**src/rtl/reg_pipeline_pkg.sv**
```systemverilog
// Shared defaults and sizing helpers for the reg_pipeline block.
// Both the top and its instantiating code use these to size the occupancy counter.
package reg_pipeline_pkg;

  localparam int DEFAULT_WIDTH = 8;
  localparam int DEFAULT_DEPTH = 3;

  // Bits needed to hold 0..depth inclusive.
  function automatic int count_width(input int depth);
    return (depth < 1) ? 1 : $clog2(depth + 1);
  endfunction

endpackage

```
**src/rtl/pipe_stage.sv**
```systemverilog
// One pipeline slot: a valid flag plus payload, loaded when the slot is ready.
// clear drops the valid flag only; the payload is left as it was.
module pipe_stage #(
  parameter int               WIDTH     = 8,
  parameter logic [WIDTH-1:0] RESET_VAL = '0
) (
  input  logic             clk,
  input  logic             reset,
  input  logic             clear,
  input  logic             load,
  input  logic             in_valid,
  input  logic [WIDTH-1:0] in_data,
  output logic             valid,
  output logic [WIDTH-1:0] data
);

  // NOTE: non-blocking assignments so every stage samples its neighbour's pre-edge value.
  always_ff @(posedge clk) begin
    if (reset) begin
      valid <= 1'b0;
      // NOTE: payload is reset too, so RESET_VAL is what out_data shows after reset.
      data  <= RESET_VAL;
    end else if (clear) begin
      valid <= 1'b0;
    end else if (load) begin
      valid <= in_valid;
      if (in_valid) data <= in_data;
    end
  end

endmodule

```
**src/rtl/reg_pipeline.sv**
```systemverilog
// DEPTH-stage valid/ready register pipeline with bubble-collapsing backpressure,
// synchronous flush and a registered occupancy count.
module reg_pipeline
  import reg_pipeline_pkg::*;
#(
  parameter int               WIDTH     = DEFAULT_WIDTH,
  parameter int               DEPTH     = DEFAULT_DEPTH,
  parameter logic [WIDTH-1:0] RESET_VAL = '0
) (
  input  logic                          clk,
  input  logic                          reset,
  input  logic                          flush,
  input  logic                          in_valid,
  output logic                          in_ready,
  input  logic [WIDTH-1:0]              in_data,
  output logic                          out_valid,
  input  logic                          out_ready,
  output logic [WIDTH-1:0]              out_data,
  output logic [WIDTH-1:0]              out_data_n,
  output logic [count_width(DEPTH)-1:0] count
);

  localparam int CW = count_width(DEPTH);

  logic [DEPTH-1:0] valid;
  logic [DEPTH-1:0] ready;
  logic [WIDTH-1:0] data [DEPTH];
  logic             in_fire;
  logic             out_fire;

  // A stage can take a word if it is empty or its own word moves on this cycle.
  always_comb begin : ready_chain
    logic downstream;
    // NOTE: every variable gets a value before the loop, so no latch is inferred.
    downstream = out_ready;
    ready      = '0;
    for (int i = DEPTH - 1; i >= 0; i--) begin
      ready[i]   = !valid[i] || downstream;
      downstream = ready[i];
    end
  end

  for (genvar i = 0; i < DEPTH; i++) begin : g_stage
    logic             stage_in_valid;
    logic [WIDTH-1:0] stage_in_data;

    if (i == 0) begin : g_head
      assign stage_in_valid = in_valid;
      assign stage_in_data  = in_data;
    end else begin : g_body
      assign stage_in_valid = valid[i-1];
      assign stage_in_data  = data[i-1];
    end

    pipe_stage #(
      .WIDTH    (WIDTH),
      .RESET_VAL(RESET_VAL)
    ) u_stage (
      .clk     (clk),
      .reset   (reset),
      .clear   (flush),
      .load    (ready[i]),
      .in_valid(stage_in_valid),
      .in_data (stage_in_data),
      .valid   (valid[i]),
      .data    (data[i])
    );
  end

  assign in_ready   = ready[0] && !flush && !reset;
  assign out_valid  = valid[DEPTH-1] && !flush;
  assign out_data   = data[DEPTH-1];
  assign out_data_n = ~out_data;

  assign in_fire  = in_valid && in_ready;
  assign out_fire = out_valid && out_ready;

  // Words only enter or leave through the handshakes, so the population tracks them.
  always_ff @(posedge clk) begin
    if (reset || flush) count <= '0;
    else                count <= count + CW'(in_fire) - CW'(out_fire);
  end

endmodule

```
**config.mk**
```make
export PLATFORM = asap7
export DESIGN_NAME = reg_pipeline
export DESIGN_NICKNAME = d
export VERILOG_FILES = /design/src/rtl/reg_pipeline_pkg.sv /design/src/rtl/pipe_stage.sv /design/src/rtl/reg_pipeline.sv
export SDC_FILE = /design/constraint.sdc
export NUM_CORES = 1
export LEC_CHECK = 0
export BUFFER_PORTS_ARGS = -buffer_cell BUFx2_ASAP7_75t_R
export CELL_PAD_IN_SITES_DETAIL_PLACEMENT = 1
export CELL_PAD_IN_SITES_GLOBAL_PLACEMENT = 2
export CORE_MARGIN = 1.2
export CORE_UTILIZATION = 36
export CORNER = BC
export DETAILED_ROUTE_END_ITERATION = 8
export GPL_TIMING_DRIVEN = 0
export PLACE_DENSITY = 0.88
export SLEW_MARGIN = 5
export SYNTH_ARGS = -nofsm -noshare
export SYNTH_HDL_FRONTEND = slang
export SYNTH_SLANG_ARGS = --single-unit
```
**constraint.sdc**
```tcl
# times in ps, capacitances in fF
create_clock -name clk -period 480 [get_ports clk]
set_clock_uncertainty 10 [all_clocks]
set_input_delay 96 -clock clk [delete_from_list [all_inputs] [get_ports clk]]
set_output_delay 96 -clock clk [all_outputs]
set_load 1 [all_outputs]
```
[After elaboration in Yosys (flattened, before gate mapping)]
Cells that the tools add are included.
Storage, ports and cells
  flip-flop bits (word level): 29
  bits of input ports: 13
  logic and storage cells: 29
Operators by class
  $add $sub $neg: 2
  bitwise operators: 2
  reduce and logical (&&, ||, !) cells: 18
Operator list (count)
  3-bit AND reduction: 3
  8-bit NOT: 1
  1-bit logical AND: 5
  1-bit logical NOT: 5
  1-bit logical OR: 4
  2-bit by 1-bit adder with 2-bit output: 1
  2-bit OR reduction: 1
  2-bit by 1-bit subtractor with 2-bit output: 1
  1-bit NOT: 1

[Logic depth before layout (Yosys ltp)]
Gate-level depths: netlist of run 1.
  depth in word-level cells: 9
  gate-level depth with buffers: 7

[Cells and area by module]
From an unflattened synthesis of run 1, not the netlist that was laid out.
Second synthesis, totals
  cells, all modules: 164
  area, all modules: 19.712 µm²
Modules (own cells, without submodules)
  pipe_stage: instances 3, cells each 43, area an instance 5.482 µm², seq. area each 2.624 µm²
  reg_pipeline: instances 1, cells each 35, area an instance 3.266 µm², seq. area each 0.583 µm²

[Least setup slack after synthesis of run 1]
Ideal clock, no wire load.
  kind: input port to output port
  from: input out_ready
  to: output in_ready
  arrival: 166.1 ps
  setup slack: 207.9 ps
  cell stages on the path: 3
  buffers on the path: 1
  cells stage by stage: BUFx6f OR4x2 AND2x2
Between the ends
  longest elaborated chain between the ends: 5
Ends and longest elaborated chain
  from (decl): RTL line reg_pipeline.sv:17  | input logic out_ready,
  1-bit logical OR (3 in series): RTL line reg_pipeline.sv:38  | ready[i] = !valid[i] || downstream;
  1-bit logical AND (2 in series): RTL line reg_pipeline.sv:70  | assign in_ready = ready[0] && !flush && !reset;
  to (decl): RTL line reg_pipeline.sv:14  | output logic in_ready,
No other way between the ends.

[Final worst setup path of run 1]
Same ends and word-level chain as after synthesis.

==> run_results.csv, run 1 <==
group,metric,value,unit
run_status,status,"complete, no violations",
min_path,holdPathStages,2,
global_routing,grt_pass1_wl,519,um
synth,synthArstFlopShare,0,
route,avgRoutedWirePerCell,1.38,um
setup_path,r2r_cells,6,
setup_path,end_kind,"output pin",
placed_design,dpl.hpwl,256,um
clock_tree,path_clk_slew,19,ps
global_routing,grt_overflow_total,0,
timing,rsz0062_at_grt,"no",
clock_tree,clk_latency,35,ps
final_layout,area_growth,23.7,%
synth,yosys.area.top_type,"DFFHQNx1",
die,die_area,89.7,um^2
timing,holdWs,39.9,ps
route,vias,1200,
route,ant_nets,0,
clock_tree,cts_tree,"built",
timing,tightest_slew,38.2,ps
synth,syn_nets,148,
final_layout,layout-drive-gt1-share,0.480,
timing,max_freq,3480,MHz
timing,final_max_slew_viol_count,0,
clock_tree,cts_root_buffer,"BUFx2",
flow_run,drv_cap,0,
route,remaining_drc_errors,0,
timing,period_minus_slack,287,ps
placed_design,io_buffer_count,31,
synth,mappedNetlistArea,18.0,um^2
die,initial_utilization,0.380,
synth,postSynthAreaPerCell,0.133,um^2
timing,slew_headroom,0.880,
final_layout,fill_cells,326,
final_layout,diodes,0,
setup_path,r2r-start,"g_stage[2].u_stage.valid$_SDFFE_PP0P_",
setup_path,crit_arrival,181,ps
route,wl,308,um
global_routing,grt_max_degree,11,
synth,yosys.cell_count.top_type,"DFFHQNx1",
clock_tree,htree_levels,2,
die,num_rows,25,
clock_tree,cts_buffers,5,
setup_path,rrSetupSlack,288,ps
min_path,hold_path_class,"flip-flop to flip-flop",
clock_tree,cts_buffer_depth,2,
pwr,p_leak,14.8,nW
pwr,power_density,7440,mW/mm^2
setup_path,r2r-end,"g_stage[1].u_stage.data[5]$_SDFFE_PP0P_",
min_path,min_to,"g_stage[1].u_stage.valid$_SDFFE_PP0P_",
setup_path,critPathLaunchType,"input port",
global_routing,grt_pass1_vias,1240,
pwr,vdd_drop_max,0.00152,V
min_path,min-delay-start,"g_stage[0].u_stage.valid$_SDFFE_PP0P_",
clock_tree,postCtsHoldBufs,0,
synth,seq_area_frac_synth,0.470,
route,firstDrtPassIters,3,
synth,synthFlopType,"DFFHQNx1",
final_layout,finalNetCount,186,
synth,ys_top_cells_by_area,"DFFHQNx1, OA211x2, NAND2x1",
synth,synth_top_cell_area_share,0.470,
synth,synthTopCellsByCount,"DFFHQNx1, INVx1, NAND2x1, OA211x2, OA21x2",
timing,tns,0,ps
timing,finalCritPeriodShare,0.598,
clock_tree,post_cts_resize_count,0,
synth,yosys_warnings,1,
placed_design,gp_congestion,0.507,
timing,hold_violations,0,
die,core-area,47.4,um^2
setup_path,worstPathRequired,374,ps
clock_tree,cts_setup_buffers,0,
die,io_pins,33,
clock_tree,numClockSinks,29,
synth,ys_ff_latch,29,
timing,setup_viol,0,
setup_path,critPathMaxFanout,7,
die,die_w,9.47,um
global_routing,gr-usage-all-layers,0.0455,
die,die_y,9.47,um
route,drt-vias-per-instance,5.38,
synth,syn_inst,135,
route,drt_first_iter_violations,44,
setup_path,crit_type,"input port to output pin",
synth,synth_cell_types,20,
-- final cells by class --
type / count / area (um^2) / share of cell area
Tap cell: 50 / 1.46 / 0.0655
Clock buffer: 7 / 0.554 / 0.0249
Timing Repair Buffer: 31 / 2.26 / 0.102
Multi-Input combinational cell: 73 / 7.68 / 0.345
Buffer: 8 / 0.758 / 0.0341
Sequential cell: 29 / 8.46 / 0.380
Inverter: 25 / 1.09 / 0.0491
-- registers in the layout (all words and copies together), names as in the netlist --
signal                 flops
g_stage.u_stage.data      24
g_stage.u_stage.valid      3
count                      2
-- routing by layer --
metal | up-vias | global-route usage | routed length [um]
M1 | 516 | - | -
M2 | 610 | 0.0918 | 126
M3 | 51 | 0.0881 | 140
M4 | 23 | 0.0184 | 21
M5 | 0 | 0.0244 | 18
M6 | 0 | 0 | 0
M7 | - | 0 | 0
-- logic make-up after synthesis --
family / share of synthesized area
flip-flops: 0.470
AO/OA/AOI/OAI: 0.216
buffers and inverters: 0.103
AND/OR/NAND/NOR: 0.211
-- worst max-delay path: stages --
cell,delay (ps)
BUFx6f,12
OR4x2,41
AND2x2,19
BUFx2,13
-- worst max path at each step --
stage               from  endpoint  slack, ps  cells past startpoint
2_1_floorplan  out_ready  in_ready        208                      3
3_3_place_gp   out_ready  in_ready        193                      4
3_5_place_dp   out_ready  in_ready        193                      4
4_1_cts        out_ready  in_ready        193                      4
5_1_grt        out_ready  in_ready        191                      4
6_report       out_ready  in_ready        193                      4
-- placed cells by master (no fill, tap or decap) --
master,n
AND2x2,3
AND3x1,2
AND4x2,1
AO21x1,2
AOI211x1,1
AOI21x1,1
BUFx2,41
BUFx3,2
BUFx4f,1
BUFx6f,2
DFFHQNx1,29
INVx1,25
NAND2x1,25
NAND3x2,1
NOR2x1,3
NOR3x1,1
OA211x2,25
OA21x2,5
OR3x1,1
OR3x4,1
OR4x2,1
-- stage by stage --
stage	area, um^2	power, mW	setup WS (ps)	cells	util
after global placement	21.7	0.118	193	216	0.458
after CTS	22.3	0.167	193	223	0.470
after detailed placement	21.7	0.118	193	216	0.458
final	22.3	0.166	193	223	0.470
after global routing	22.3	0.172	191	223	0.470
after floorplan	18.0	0.113	208	135	-
-- report_power, final --
part	internal (mW)	switching, mW	leakage [nW]
clock	0.0216	0.0294	0.348
combinational	0.00921	0.00803	9.72
sequential	0.0948	0.00262	4.75
total	0.126	0.0401	14.8
No activity file was read; power rests on OpenSTA's default activity.
==> run 2: changes to the inputs <==
--- a/config.mk
+++ b/config.mk
@@ -9,11 +9,11 @@
 export CELL_PAD_IN_SITES_DETAIL_PLACEMENT = 1
 export CELL_PAD_IN_SITES_GLOBAL_PLACEMENT = 2
 export CORE_MARGIN = 1.2
-export CORE_UTILIZATION = 36
+export CORE_UTILIZATION = 31
 export CORNER = BC
 export DETAILED_ROUTE_END_ITERATION = 8
 export GPL_TIMING_DRIVEN = 0
-export PLACE_DENSITY = 0.88
+export PLACE_DENSITY = 0.82
 export SLEW_MARGIN = 5
 export SYNTH_ARGS = -nofsm -noshare
 export SYNTH_HDL_FRONTEND = slang
==> constraint.sdc (replaced) <==
# times in ps, capacitances in fF
create_clock -name clk -period 255 [get_ports clk]
set_clock_uncertainty 10 [all_clocks]
set_input_delay 51 -clock clk [delete_from_list [all_inputs] [get_ports clk]]
set_output_delay 51 -clock clk [all_outputs]
set_load 1 [all_outputs]
==> run_results.csv, run 2 (synthesis gave the netlist of run 1 again) <==
group,metric,value,unit
route,drt-vias-per-instance,5.27,
global_routing,grt_pass1_wl,528,um
global_routing,grt_pass1_vias,1217,
clock_tree,post_cts_resize_count,0,
clock_tree,clk_latency,36,ps
setup_path,critPathBufInv,1,
die,die_y,10.0,um
timing,final_max_slew_viol_count,0,
final_layout,seq_area,8.46,um^2
min_path,min-delay-start,"in_data[4]",
clock_tree,cts_tree,"built",
global_routing,m4_usage,0.0150,
final_layout,largestRegisters,"g_stage.u_stage.data x24, g_stage.u_stage.valid x3, count x2",
clock_tree,htree_levels,2,
die,io_pins,33,
setup_path,crit_arrival,163,ps
global_routing,gr-usage-all-layers,0.0417,
global_routing,grt_max_degree,11,
final_layout,mostFrequentLayoutCell,"BUFx2",
route,wl,323,um
setup_path,rrSetupSlack,65,ps
placed_design,gp_congestion,0.514,
route,avgRoutedWirePerCell,1.42,um
clock_tree,numClockSinks,29,
clock_tree,postCtsHoldBufs,0,
final_layout,layout-drive-gt1-share,0.483,
min_path,min_to,"g_stage[0].u_stage.data[4]$_SDFFE_PP0P_",
setup_path,r2r_cells,6,
run_status,status,"complete, no violations",
die,die_w,10.0,um
pwr,vdd_drop_max,0.00226,V
die,num_rows,27,
die,die_area,100,um^2
global_routing,grtUsagem2,0.0857,
route,ant_nets,0,
setup_path,max_stage_delay,51,ps
global_routing,busiest_layer,"M2",
final_layout,diodes,0,
route,firstDrtPassIters,3,
die,initial_utilization,0.326,
global_routing,grt_overflow_total,0,
setup_path,r2r-end,"g_stage[1].u_stage.data[6]$_SDFFE_PP0P_",
final_layout,layout_common_cells,"BUFx2, DFFHQNx1, INVx1, OA211x2, NAND2x1",
timing,tns,0,ps
global_routing,m3_usage,0.0764,
final_layout,largest_reg_flops,24,
setup_path,cp_slowest_cell,"DFFHQNx1",
setup_path,critPathMaxFanout,5,
flow_run,drv_cap,0,
placed_design,dpl.hpwl,260,um
setup_path,worstPathRequired,194,ps
setup_path,r2r-start,"g_stage[2].u_stage.valid$_SDFFE_PP0P_",
final_layout,fill_cells,358,
final_layout,finalNetCount,186,
route,remaining_drc_errors,0,
route,vias,1201,
setup_path,end_kind,"output pin",
setup_path,path_cells,"OR4x2 > AND2x2 > BUFx2",
clock_tree,cts_root_buffer,"BUFx2",
min_path,hold_path_class,"input port to flip-flop",
die,core-area,55.1,um^2
timing,tightest_slew,39.9,ps
clock_tree,cts_setup_buffers,0,
final_layout,regMostFlops,"g_stage.u_stage.data",
setup_path,cp_top_family,"simple AND/OR/NAND/NOR gates",
pwr,power_density,15300,mW/mm^2
pwr,p_leak,15.1,nW
setup_path,critical_path.startpoint,"g_stage[2].u_stage.valid$_SDFFE_PP0P_",
placed_design,io_buffer_count,31,
clock_tree,path_clk_slew,21,ps
setup_path,critPathLaunchType,"flip-flop",
route,drt_first_iter_violations,28,
clock_tree,cts_buffer_depth,2,
timing,max_freq,4460,MHz
timing,period_minus_slack,224,ps
timing,rsz0062_at_grt,"no",
timing,hold_violations,0,
min_path,holdPathStages,2,
final_layout,multi_input_area,7.68,um^2
timing,finalCritPeriodShare,0.879,
timing,slew_headroom,0.875,
pwr,total_power,0.347,mW
clock_tree,cts_buffers,5,
setup_path,crit_type,"flip-flop to output pin",
timing,setup_viol,0,
final_layout,area_growth,25.9,%
## run 2: cell types whose count changed in the layout (fill, tap and decap cells not counted), sizes merged
cell | previous run | this run
BUF | 46 | 47
## run 2: power breakdown
group | internal, mW | switching (mW)
sequential | 0.178 | 0.00496
clock | 0.0713 | 0.0599
combinational | 0.0173 | 0.0153
total | 0.267 | 0.0802
## run 2: area by class of cell
cell class | count | share of cell area
timing repair buffer | 31 | 0.0997
buffer | 8 | 0.0335
tap | 54 | 0.0695
inverter | 25 | 0.0483
clock buffer | 8 | 0.0367
sequential | 29 | 0.373
multi-input combinational | 73 | 0.339
## run 2: worst max path at each step
stage	endpoint	slack, ps	depth (start not counted)
global placement	g_stage[2].u_stage.data[3]$_SDFFE_PP0P_	37	7
detailed placement	g_stage[2].u_stage.data[2]$_SDFFE_PP0P_	35	7
floorplan	g_stage[1].u_stage.data[5]$_SDFFE_PP0P_	55	7
CTS	in_ready	30	3
finish	in_ready	31	3
global route	in_ready	25	3
## run 2: layer usage
metal,wire [um],share of wire
M7,0,0
M6,0,0
M3,143,0.44
M2,134,0.41
M5,25,0.077
M4,20,0.062
## run 2: metrics by stage
| step | area, um^2 | util | setup slack, ps | instances | hold slack [ps] |
|---|---|---|---|---|---|
| floorplan | 18.0 | - | 54.9 | 135 | 37.9 |
| global placement | 21.8 | 0.396 | 37.0 | 220 | 39.8 |
| detailed placement | 21.8 | 0.396 | 35.1 | 220 | 40.4 |
| CTS | 22.7 | 0.411 | 30.1 | 228 | 21.5 |
| global route | 22.7 | 0.411 | 25.3 | 228 | 19.7 |
| finish | 22.7 | 0.411 | 30.9 | 228 | 22.5 |
